File: src/rtl/uart_top.sv
// uart_top: full-duplex UART, frames of start(0) + DATABITS LSB-first + even parity + stop(1)
//   clk          system clock, rising edge
//   reset        asynchronous active-low reset
//   tx_start     one-cycle transmit request, accepted only while TX is idle
//   tx_data      word to transmit, captured when tx_start is accepted
//   rx_line      serial input (asynchronous, idle high)
//   tx_line      serial output (idle high)
//   rx_data      last validly framed received word
//   rx_done      one-cycle pulse when rx_data/parity_error update
//   parity_error parity result of the last valid frame
module uart_top #(
    parameter int DATABITS = 8,
    parameter int BAUD_DIV = 2604
) (
    input  logic                clk,
    input  logic                reset,
    input  logic                tx_start,
    input  logic [DATABITS-1:0] tx_data,
    input  logic                rx_line,
    output logic                tx_line,
    output logic [DATABITS-1:0] rx_data,
    output logic                rx_done,
    output logic                parity_error
);
    localparam int CW = $clog2(BAUD_DIV);
    localparam int BW = $clog2(DATABITS);
    localparam logic [CW-1:0] FULL = CW'(BAUD_DIV - 1);
    localparam logic [CW-1:0] HALF = CW'(BAUD_DIV / 2);
    localparam logic [BW-1:0] LAST = BW'(DATABITS - 1);

    typedef enum logic [2:0] {IDLE, START, DATA, PARITY, STOP} state_t;

    state_t              tx_state, tx_state_n;
    logic [CW-1:0]       tx_cnt, tx_cnt_n;
    logic [BW-1:0]       tx_bit, tx_bit_n;
    logic [DATABITS-1:0] tx_sh, tx_sh_n;
    logic                tx_par, tx_par_n, tx_line_n;

    always_ff @(posedge clk or negedge reset) begin
        if (!reset) begin
            tx_state <= IDLE;
            tx_cnt   <= '0;
            tx_bit   <= '0;
            tx_sh    <= '0;
            tx_par   <= 1'b0;
            tx_line  <= 1'b1;
        end else begin
            tx_state <= tx_state_n;
            tx_cnt   <= tx_cnt_n;
            tx_bit   <= tx_bit_n;
            tx_sh    <= tx_sh_n;
            tx_par   <= tx_par_n;
            tx_line  <= tx_line_n;
        end
    end

    // tx_line is registered from the next-state values so it changes exactly on state edges
    always_comb begin
        tx_state_n = tx_state;
        tx_cnt_n   = tx_cnt;
        tx_bit_n   = tx_bit;
        tx_sh_n    = tx_sh;
        tx_par_n   = tx_par;
        if (tx_state == IDLE) begin
            if (tx_start) begin
                tx_state_n = START;
                tx_cnt_n   = FULL;
                tx_sh_n    = tx_data;
                tx_par_n   = ^tx_data;
            end
        end else if (tx_cnt != '0) begin
            tx_cnt_n = tx_cnt - CW'(1);
        end else begin
            tx_cnt_n = FULL;
            case (tx_state)
                START: begin
                    tx_state_n = DATA;
                    tx_bit_n   = '0;
                end
                DATA: begin
                    if (tx_bit == LAST) begin
                        tx_state_n = PARITY;
                    end else begin
                        tx_bit_n = tx_bit + BW'(1);
                        tx_sh_n  = tx_sh >> 1;
                    end
                end
                PARITY:  tx_state_n = STOP;
                default: tx_state_n = IDLE;
            endcase
        end
        tx_line_n = (tx_state_n == START)  ? 1'b0 :
                    (tx_state_n == DATA)   ? tx_sh_n[0] :
                    (tx_state_n == PARITY) ? tx_par_n : 1'b1;
    end

    logic                rx_s1, rx_s2;
    state_t              rx_state, rx_state_n;
    logic [CW-1:0]       rx_cnt, rx_cnt_n;
    logic [BW-1:0]       rx_bit, rx_bit_n;
    logic [DATABITS-1:0] rx_sh, rx_sh_n, rx_data_n;
    logic                rx_perr, rx_perr_n, perr_n, rx_done_n;
    // armed: line has been seen high in IDLE, so a low level is a genuine 1->0 edge
    logic                armed, armed_n;

    always_ff @(posedge clk or negedge reset) begin
        if (!reset) begin
            rx_s1        <= 1'b1;
            rx_s2        <= 1'b1;
            rx_state     <= IDLE;
            rx_cnt       <= '0;
            rx_bit       <= '0;
            rx_sh        <= '0;
            rx_perr      <= 1'b0;
            armed        <= 1'b0;
            rx_data      <= '0;
            rx_done      <= 1'b0;
            parity_error <= 1'b0;
        end else begin
            rx_s1        <= rx_line;
            rx_s2        <= rx_s1;
            rx_state     <= rx_state_n;
            rx_cnt       <= rx_cnt_n;
            rx_bit       <= rx_bit_n;
            rx_sh        <= rx_sh_n;
            rx_perr      <= rx_perr_n;
            armed        <= armed_n;
            rx_data      <= rx_data_n;
            rx_done      <= rx_done_n;
            parity_error <= perr_n;
        end
    end

    always_comb begin
        rx_state_n = rx_state;
        rx_cnt_n   = rx_cnt;
        rx_bit_n   = rx_bit;
        rx_sh_n    = rx_sh;
        rx_perr_n  = rx_perr;
        armed_n    = armed;
        rx_data_n  = rx_data;
        perr_n     = parity_error;
        rx_done_n  = 1'b0;
        if (rx_state == IDLE) begin
            if (rx_s2) begin
                armed_n = 1'b1;
            end else if (armed) begin
                rx_state_n = START;
                rx_cnt_n   = HALF;
            end
        end else if (rx_cnt != '0) begin
            rx_cnt_n = rx_cnt - CW'(1);
        end else begin
            rx_cnt_n = FULL;
            case (rx_state)
                START: begin
                    rx_state_n = rx_s2 ? IDLE : DATA;
                    rx_bit_n   = '0;
                end
                DATA: begin
                    rx_sh_n = {rx_s2, rx_sh[DATABITS-1:1]};
                    if (rx_bit == LAST)
                        rx_state_n = PARITY;
                    else
                        rx_bit_n = rx_bit + BW'(1);
                end
                PARITY: begin
                    rx_perr_n  = ^rx_sh ^ rx_s2;
                    rx_state_n = STOP;
                end
                default: begin
                    rx_state_n = IDLE;
                    if (rx_s2) begin
                        rx_data_n = rx_sh;
                        perr_n    = rx_perr;
                        rx_done_n = 1'b1;
                    end else begin
                        armed_n = 1'b0;
                    end
                end
            endcase
        end
    end
endmodule

File: config.mk
export PLATFORM = asap7
export DESIGN_NAME = uart_top
export DESIGN_NICKNAME = d
export VERILOG_FILES = /design/src/rtl/uart_top.sv
export SDC_FILE = /design/constraint.sdc
export NUM_CORES = 1
export LEC_CHECK = 0
export ABC_AREA = 0
export BUFFER_PORTS_ARGS = -buffer_cell BUFx2_ASAP7_75t_R
export CORE_ASPECT_RATIO = 0.75
export CORE_UTILIZATION = 61
export CORNER = TC
export DETAILED_ROUTE_END_ITERATION = 7
export PLACE_DENSITY = 0.81
export SLEW_MARGIN = 20
export SYNTH_ARGS = -nofsm -noshare
export SYNTH_HDL_FRONTEND = slang
export SYNTH_SLANG_ARGS = --single-unit
File: constraint.sdc
# times in ps, capacitances in fF
create_clock -name clk -period 350 [get_ports clk]
set_clock_uncertainty 20 [all_clocks]
set_input_delay 17.5 -clock clk [delete_from_list [all_inputs] [get_ports clk]]
set_output_delay 17.5 -clock clk [all_outputs]
set_load 0.5 [all_outputs]
# Yosys cells after proc, flatten, opt, wreduce, memory -nomap -nowiden

Cells that the tools add are included.

Add/sub/neg operators: 4
Equal/unequal tests: 23
Mux-type cells: 42
Bitwise logic cells: 6
Reductions and logical operators: 19

Operator list:

| kind                    | count |
|---|---|
| $mux W12                | 7 |
| $mux W8                 | 5 |
| $mux W3                 | 11 |
| $reduce_and A4 Y1       | 6 |
| $reduce_bool A12 Y1     | 2 |
| $sub A12 B1 Y12 const B | 2 |
| $eq A3 B2 Y1 const B    | 6 |
| $ne A2 B2 Y1 const B    | 9 |
| $pmux W3 S3             | 2 |
| $reduce_xor A8 Y1       | 2 |
| $mux W1                 | 14 |
| $pmux W3 S2             | 2 |
| $eq A3 B1 Y1 const B    | 3 |
| $add A3 B1 Y3 const B   | 2 |
| $eq A3 B3 Y1 const B    | 2 |
| $logic_not A3 Y1        | 2 |
| $reduce_and A3 Y1       | 2 |
| $reduce_bool A2 Y1      | 3 |
| $not A1 Y1              | 5 |
| $ne A2 B1 Y1 const B    | 2 |
| $ne A3 B3 Y1 const B    | 1 |
| $reduce_or A3 Y1        | 1 |
| $mux W2                 | 1 |
| $reduce_and A2 Y1       | 1 |
| $xor A1 B1 Y1           | 1 |

Flip-flop bits (word level): 68
Input bits: 12
Output and inout port bits: 11
Logic and storage cells: 112

# Logic depth before layout (Yosys ltp)

Gate-level depths: netlist of run 1.

Word-level depth: 9
Mapped depth: 8
Mapped depth without buffers: 6

# Worst setup path before layout of run 1

OpenSTA, ideal clock, no wires.

Kind: reg2reg
Start: register rx_cnt[1]
End: register rx_state[1]
Library setup time: 18.5 ps
Arrival time: 302.2 ps
Data required time: 311.5 ps
Setup slack: 9.3 ps
Stages on the path, launching flop included: 7
Path buffers: 0
Period minus slack after synthesis: 340.7 ps
Cells stage by stage: DFFASRHQNx1 -> AND5x2 -> AND4x2 -> NOR2x2 -> AOI211x1 -> AND5x1 -> OR3x2

Cells in the longest elaborated chain, start to end: 3

Ends and longest elaborated chain:

| what                               | line | text |
|---|---|---|
| start, declared                    | 99   | `logic [CW-1:0] rx_cnt, rx_cnt_n;` |
| start signal, assigned             | 123  | `rx_cnt <= rx_cnt_n;` |
| $reduce_bool A12 Y1                | 151  | `end else if (rx_cnt != '0) begin` |
| $ne A2 B2 Y1 (no source line)      | --   |  |
| $reduce_and A4 Y1 (no source line) | --   |  |
| end signal, assigned               | 122  | `rx_state <= rx_state_n;` |
| end, declared                      | 98   | `state_t rx_state, rx_state_n;` |

Every way passes these cells.
A chain may end at the register's enable or synchronous reset.

# Worst setup path in the final report of run 1

Start: register tx_cnt[2]
End: register tx_line

Elaborated cells on any way between the ends: 11
Those cells by class: 3 x eq/ne; 7 x mux; 1 x reduce/logical

RTL lines:

| what                   | line | text |
|---|---|---|
| start, declared        | 34   | `logic [CW-1:0] tx_cnt, tx_cnt_n;` |
| start signal, assigned | 49   | `tx_cnt <= tx_cnt_n;` |
| $reduce_bool A12 Y1    | 71   | `end else if (tx_cnt != '0) begin` |
| $mux W8                | 71   |  |
| $mux W8                | 64   | `if (tx_state == IDLE) begin` |
| net tx_sh_n[0]         | 36   | `logic [DATABITS-1:0] tx_sh, tx_sh_n;` |
| $mux W1                | 93   | `(tx_state_n == DATA) ? tx_sh_n[0] :` |
| $mux W1                | 92   | `tx_line_n = (tx_state_n == START) ? 1'b0 :` |
| net tx_line_n          | 37   | `logic tx_par, tx_par_n, tx_line_n;` |
| end signal, assigned   | 53   | `tx_line <= tx_line_n;` |
| end, declared          | 20   | `output logic tx_line,` |

The timed path passes the listed nets, and every way through them passes these cells. The select of a mux whose other input is x is not followed.

==> metrics, run 1 <==
outcome complete, no violations; CTS Buf Count 9; Rel. slew slack 51.8%; worst-margin pin slew 154 ps; Synth area leaders DFFASRHQNx1, OA21x2, AND3x1; DPL Wire Length 661 um; share of post-route cells with drive strength above 1 29.5%; sink count of the clock tree 68; count leader, synth DFFASRHQNx1; Worst setup EP type flip-flop; slowest cell delay on critical path 66 ps; Finish-stage setup viols 0; Worst-Skew Late Latency 63 ps; H-tree depth 3; crit path buf inv count 0; DRC errors left 0; root buf cell BUFx4; Crit Reg-Reg Endpoint tx_line; most used cell, CP AND3x1; DRT antenna net count 0; Ys Warns 1; die area 129 um2; WP data arrival 356 ps; share of the synthesized area in the top cell type 48.4%; sequential cell area fraction in the yosys report 48.4%; #FFs+latches synth 68; Mean Syn Cell Area 0.148 um2; Power per Cell Area 10700 nW/um2; grt total ovfl 0; Hold Fails Final Rpt 0; worst hold start tx_start; Row Count 29; first-pass GRT wire length 1580 um; number of global-route vias before repair 3473; chip height 10.1 um; First-pass DRT Iterations 4; unrepaired setup endpoints after global routing no; Worst Path Max Fanout 9; Post-synth top cells DFFASRHQNx1, INVx1, AND3x1; GP Congestion 0.553; hold path cells 4; Critical Path Start tx_cnt[2]; cells after synthesis 359; max cap viols 0; count of input and output buffers 22; I/O pins 23; n_diodes 0; post-DR vias/cell 6.92; Hold Crit Class input pin to flip-flop; Iter 0 DRT Violations 80; Peak VDD IR 5.69 mV; Die Width 12.8 um; CP required 376 ps; RR Startpoint tx_cnt[2]; fmax 3.02 GHz; setup_tns 0 ps; via count 3798; cell taking the most area after synthesis DFFASRHQNx1; r2r setup slk 19 ps; clock input transition at the sequential cells of the worst setup and hold paths 23 ps; startpoint types flip-flop; R2R cell count 6; Routed WL 944 um; crit path cell chain AND3x1, AND5x1, AND3x1, OA21x2, OR3x1, AO21x1; Top delay family on crit path simple AND/OR/NAND/NOR gates; core footprint 84.1 um2; Final Cycle Share 94.5%; CP max-delay cell DFFASRHQNx1; CTS tree built; average wire per standard cell 1.72 um; Mapped Area 53.2 um2; leakage 47.1 nW; Netlist cell types 32; CTS resizes 0; Async SR Flop Fraction 100%; Hold Path Sink tx_par; Clock Tree Buf Depth 2; min Tclk post-route 331 ps; Tot GR Track Use 9.60%; max-slew violations 0; final net count 498; critical path class flip-flop to flip-flop; Syn-to-layout area delta 18.8%; starting density of the core 63.2%; Synth Flop Type DFFASRHQNx1; largest net degree at the start of global routing 33; Tot Pwr 673 uW
==> placed cells by master (no fill, tap or decap), types with 2 or more instances in the layout <==
cell type / netlist / routed
BUFx2: 13 / 51
BUFx8: 0 / 2
AO21x1: 26 / 26
OA21x2: 26 / 26
AND5x1: 5 / 5
TIEHIx1: 1 / 68
BUFx3: 2 / 14
XOR2x2: 5 / 5
AO22x1: 3 / 3
OAI22x1: 4 / 4
NOR2x1: 11 / 11
OR3x1: 14 / 14
INVx3: 0 / 2
AO32x1: 8 / 8
INVx1: 45 / 45
BUFx4: 0 / 9
OR2x2: 3 / 3
NAND3x1: 2 / 2
AOI22x1: 2 / 2
XNOR2x2: 13 / 13
AOI21x1: 17 / 17
INVx4: 0 / 2
OAI21x1: 13 / 13
NAND2x1: 26 / 26
DFFASRHQNx1: 68 / 68
AND2x2: 11 / 11
AND3x1: 28 / 28
AND4x1: 5 / 5
==> worst max-delay path by stage <==
stage / to / slack [ps] / cells past startpoint
after floorplan: rx_state[1] / 9 / 6
after global placement: tx_line / 32 / 6
after detailed placement: tx_line / 29 / 6
after CTS: tx_line / 24 / 6
after global routing: rx_state[1] / 10 / 7
final: tx_line / 19 / 6
==> per-layer routing <==
layer | vias to the layer above | global-route usage (%) | wire length [um] | part of all wire, %
M4 | 25 | 3.32 | 127 | 13
M1 | 1411 | - | - | -
M3 | 288 | 17.5 | 454 | 48
M5 | 0 | 2.24 | 20 | 2.1
M6 | 0 | 0 | 0 | 0
M7 | - | 0 | 0 | 0
M2 | 2074 | 24.3 | 341 | 36
==> cell families after synthesis <==
| group | count (synthesis) | share of synthesized area, % |
|---|---|---|
| AND/OR/NAND/NOR | 109 | 19.2 |
| buffers and inverters | 61 | 6.08 |
| AO/OA/AOI/OAI | 102 | 20.8 |
| flip-flops | 68 | 48.4 |
| XOR/XNOR | 18 | 5.42 |
| other | 1 | 0.0822 |
==> registers in the layout, summed over array words and instances (netlist names), 8 cells and up <==
register,count
rx_cnt,12
tx_cnt,12
rx_data,8
rx_sh,8
tx_sh,8
==> cell type report <==
type                    instances  area (um2)
fillers                       411        20.9
clock inverters                 5       0.423
tie cells                      68        2.97
repair buffers                 65        4.94
well taps                      58        1.69
flip-flops and latches         68        25.8
clock buffers                  11        1.27
inverters                      45        1.97
multi-input cells             229        24.2
==> where the power goes <==
group,total (mW),leakage (nW),internal [mW],switching [mW]
logic,0.215,34.1,0.109,0.106
registers,0.300,10.9,0.247,0.0525
clock network,0.158,2.04,0.0718,0.0862
total,0.673,47.1,0.428,0.245
==> worst reg2reg max path, stage by stage (launching register included) <==
cell         delay [ps]
DFFASRHQNx1          66
AND3x1               46
AND5x1               59
AND3x1               54
OA21x2               34
OR3x1                17
AO21x1               18
==> repair_timing <==
action	in CTS	in global routing
endpoints found under the hold margin	47	0
setup buffers	0	0
hold buffers	29	0
setup endpoints to repair	0	0
==> metrics by stage <==
stage | hold WS, ps | area (um2) | setup WS (ps) | util, % | cells
4_1_cts | 3.31 | 63.2 | 24.5 | 75.1 | 549
5_1_grt | 4.13 | 63.2 | 10.1 | 75.1 | 549
3_5_place_dp | 2.98 | 59.4 | 28.8 | 70.6 | 504
2_1_floorplan | -29.2 | 56.1 | 9.29 | - | 426
6_report | 7.13 | 63.2 | 19.4 | 75.1 | 549
3_3_place_gp | 2.99 | 59.4 | 32.0 | 70.6 | 504
Power figures use the tool's default switching activity.
==> inputs of run 2 (changes only) <==
- CAP_MARGIN: not set -> 30
- HOLD_SLACK_MARGIN: not set -> 10.0
==> metrics, run 2 (synthesized netlist as in run 1, its figures left out) <==
Top Metal Used M5; starting density of the core 63.2%; M4 WL 139 um; root buf cell BUFx4; sink count of the clock tree 68; Die Width 12.8 um; CTS resizes 0; top flop regs rx_cnt: 12 flops, tx_cnt: 12 flops; Clock Tree Buf Depth 2; fmax 3.00 GHz; M3 routed WL 463 um; average wire per standard cell 1.73 um; power share of the combinational group 32.2%; post-DR vias/cell 6.97; DRT antenna net count 0; M2 Routed Length 337 um; part of the power in registers 44.4%; Hold Fails Final Rpt 0; chip height 10.1 um; share of post-route cells with drive strength above 1 30.5%; Finish-stage setup viols 0; Power per Cell Area 10600 nW/um2; DPL Wire Length 661 um; FILL cells 400; Hold Crit Class input pin to flip-flop; n_diodes 0; DRC errors left 0; Syn-to-layout area delta 19.7%; CP required 375 ps; Rel. slew slack 47.7%; max-slew violations 0; min Tclk post-route 333 ps; Clk pwr share 23.5%; count of input and output buffers 22; CP max-delay cell DFFASRHQNx1; worst-margin pin slew 167 ps; Worst-Skew Late Latency 63 ps; First-pass DRT Iterations 4; WP data arrival 359 ps; Worst setup EP type flip-flop; sw power 247 uW; first-pass GRT wire length 1610 um; cell internal pwr 429 uW; Final Cell Area 63.7 um2; GP Congestion 0.553; post-place setup slack 28.8 ps; number of global-route vias before repair 3547; core footprint 84.1 um2; setup_tns 0 ps; final net count 505; setup ws final 16.8 ps; crit path cell chain AND3x1, AND5x1, AND3x1, AO32x1, BUFx2, AO21x1; via count 3876; Iter 0 DRT Violations 83; Worst Path Max Fanout 9; most frequent cells in the layout DFFASRHQNx1, TIEHIx1, BUFx2; startpoint types flip-flop; Final Cycle Share 95.2%; setup bufs post-CTS 0; CTS tree built; leakage 47.7 nW; most used cell, CP AND3x1; Tot GR Track Use 9.74%; placed inst area 59.4 um2; unrepaired setup endpoints after global routing no; CTS Buf Count 9; die area 129 um2; outcome complete, no violations; largest net degree at the start of global routing 35; slowest cell delay on critical path 66 ps; Row Count 29; Sw Ratio 36.5%; Routed WL 962 um; Peak VDD IR 5.92 mV; max cap viols 0; critical path class flip-flop to flip-flop; I/O pins 23; clock input transition at the sequential cells of the worst setup and hold paths 24 ps; grt total ovfl 0; H-tree depth 3
==> run 2: cell types whose count changed in the layout (fill, tap and decap cells not counted), sizes merged <==
cell  previous run  this run
BUF             76        83
==> run 2: power groups by stage <==
stage	clock network, mW	registers, mW	logic, mW
2_1_floorplan	0	0.299	0.178
3_3_place_gp	0	0.303	0.204
3_5_place_dp	0	0.304	0.206
4_1_cts	0.159	0.299	0.214
5_1_grt	0.167	0.304	0.228
6_report	0.159	0.300	0.217
==> run 2: metrics by stage <==
step	util, %	instances	hold WS [ps]	total power, mW
CTS	75.6	555	10.2	0.673
global route	75.7	556	10.1	0.698
global placement	70.6	504	2.99	0.507
detailed placement	70.6	504	2.98	0.510
finish	75.7	556	11.6	0.676
floorplan	-	426	-29.2	0.477
==> run 2: what timing repair did <==
item	4_1_cts	5_1_grt
setup endpoints to repair	0	0
endpoints found under the hold margin	53	1
hold buffers	35	1
==> run 2: final timing paths <==
| check | start | end | slack, ps | cells after the start |
|---|---|---|---|---|
| worst max register to register | tx_cnt[2] | tx_sh[6] | 17 | 6 |
| worst max-delay path | tx_cnt[2] | tx_sh[6] | 17 | 6 |
| worst min register to register | rx_s1 | rx_s2 | 25 | 1 |
| max in group asynchronous | reset | rx_s2 | 185 | 7 |
| worst min-delay path | tx_data[4] | tx_sh[4] | 12 | 5 |
| min in group asynchronous | reset | tx_line | 23 | 7 |
==> run 2: worst max-delay path, delay by kind of cell (launching register included) <==
kind	cells	cell delay, ps
buf+inv	1	19
flops	1	66
simple gates	3	157
compound gates	2	52
==> run 2: per-layer routing <==
| layer | track usage, % | vias to the layer above |
|---|---|---|
| M1 | - | 1425 |
| M2 | 24.1 | 2097 |
| M3 | 17.9 | 329 |
| M4 | 3.54 | 25 |
| M5 | 2.47 | 0 |
| M6 | 0 | 0 |
| M7 | 0 | - |
==> run 2: cell type report <==
cell class,instances,area [um2],share of cell area [%]
flip-flops and latches,68,25.8,40.5
multi-input cells,229,24.2,37.9
repair buffers,72,5.45,8.56
tie cells,68,2.97,4.67
inverters,45,1.97,3.09
well taps,58,1.69,2.65
clock buffers,11,1.27,1.99
clock inverters,5,0.423,0.664
==> inputs of run 3 (changes only) <==
- CORE_ASPECT_RATIO: 0.75 -> 1.2
==> metrics, run 3 (synthesized netlist as in run 1, its figures left out) <==
outcome complete, no violations; Worst-Skew Late Latency 64 ps; Rel. slew slack 72.1%; grt total ovfl 0; average wire per standard cell 1.60 um; largest net degree at the start of global routing 51; first-pass GRT wire length 1560 um; First-pass DRT Iterations 4; crit path buf inv count 2; M2 Routed Length 287 um; Tot GR Track Use 9.47%; Util after Layout 76.2%; startpoint types flip-flop; Critical Path Start tx_cnt[2]; setup_tns 0 ps; max cap viols 0; DRT antenna net count 0; Power per Cell Area 10400 nW/um2; max-slew violations 0; Routed WL 923 um; unrepaired setup endpoints after global routing no; CTS Buf Count 9; placed insts 519; Finish-stage setup viols 0; setup bufs post-CTS 0; Top Metal Used M5; share of post-route cells with drive strength above 1 31.3%; chip height 12.2 um; most frequent cells in the layout BUFx2, DFFASRHQNx1, TIEHIx1; Top delay family on crit path simple AND/OR/NAND/NOR gates; Crit Reg-Reg Endpoint tx_sh[2]; RR Startpoint tx_cnt[2]; placed inst area 59.9 um2; clock input transition at the sequential cells of the worst setup and hold paths 34 ps; Syn-to-layout area delta 21.2%; Levels on crit path 7; commonest non-fill, non-tap cell in the layout BUFx2; fmax 2.94 GHz; Worst Path Max Fanout 9; GP Congestion 0.549; via count 3734; top flop regs rx_cnt: 12 flops, tx_cnt: 12 flops; R2R cell count 7; r2r setup slk 10 ps; Hold Crit Class input pin to async pin; core footprint 84.7 um2; I/O pins 23; Post-Layout Cell Count 576; Final Cell Area 64.5 um2; leakage 48.4 nW; most used cell, CP BUFx2; CP required 377 ps; FILL cells 396; min Tclk post-route 340 ps; WP data arrival 367 ps; die area 129 um2; post-DR vias/cell 6.48; CP max-delay cell DFFASRHQNx1; M3 routed WL 530 um; Row Count 37; final net count 509; Hold Fails Final Rpt 0; worst-margin pin slew 89.4 ps; root buf cell BUFx2; Final Cycle Share 97.1%; Die Width 10.5 um; crit path cell chain AND3x1, AND5x1, AND3x2, AO32x1, BUFx2, AO21x1, BUFx2; starting density of the core 62.8%; H-tree depth 3; M4 WL 74 um; Peak VDD IR 3.67 mV; sink count of the clock tree 68; Worst setup EP type flip-flop; critical path class flip-flop to flip-flop; post-place setup slack 29.9 ps; count of input and output buffers 22; Iter 0 DRT Violations 65; n_diodes 0; Clock Tree Buf Depth 2; slowest cell delay on critical path 68 ps; CTS tree built; number of global-route vias before repair 3532; setup ws final 10.1 ps; DPL Wire Length 639 um; Setup crit end tx_sh[2]; DRC errors left 0
-- run 3: final cells by class --
class                           count  area (um2)  share of cell area, %
Sequential cell                    68        25.8                   40.0
Multi-Input combinational cell    229        24.2                   37.5
Timing Repair Buffer               76        5.85                   9.06
Tie cell                           68        2.97                   4.61
Tap cell                           74        2.16                   3.35
Inverter                           45        1.97                   3.05
Clock buffer                       16        1.60                   2.49
-- run 3: worst min path at each step --
| stage | from | end | slack [ps] | depth (start not counted) |
|---|---|---|---|---|
| floorplan | reset | rx_s1 | -29 | 0 |
| global placement | rx_line | rx_s1 | 3 | 1 |
| detailed placement | rx_line | rx_s1 | 3 | 1 |
| CTS | rx_line | rx_s1 | 12 | 6 |
| global route | rx_line | rx_s1 | 12 | 6 |
| finish | reset | tx_state[2] | 15 | 6 |
-- run 3: worst min-delay path: stages --
cell	delay (ps)
BUFx2	13
BUFx2	16
BUFx2	16
BUFx2	16
BUFx2	20
BUFx10	36
-- run 3: per-layer routing --
metal	global-route usage, %	up-vias
M1	-	1433
M2	18.2	2053
M3	21.5	215
M4	2.84	33
M5	3.44	0
M6	0	0
M7	0	-
-- run 3: report_power, final --
group	switching, mW	total, mW	leakage (nW)	internal, mW
sequential	0.0531	0.300	10.9	0.247
clock	0.0768	0.151	1.84	0.0743
combinational	0.106	0.218	35.6	0.111
-- run 3: timing repair --
action                                 CTS  global route
setup endpoints to repair                0             3
endpoints found under the hold margin   87             0
resized for setup                        0             1
hold buffers                            41             0
-- run 3: metrics by stage --
| stage | total power [mW] | hold slack [ps] |
|---|---|---|
| 3_3_place_gp | 0.503 | 3.04 |
| 3_5_place_dp | 0.509 | 2.98 |
| 6_report | 0.669 | 15.3 |
| 4_1_cts | 0.667 | 12.3 |
| 5_1_grt | 0.692 | 11.6 |
| 2_1_floorplan | 0.477 | -29.2 |
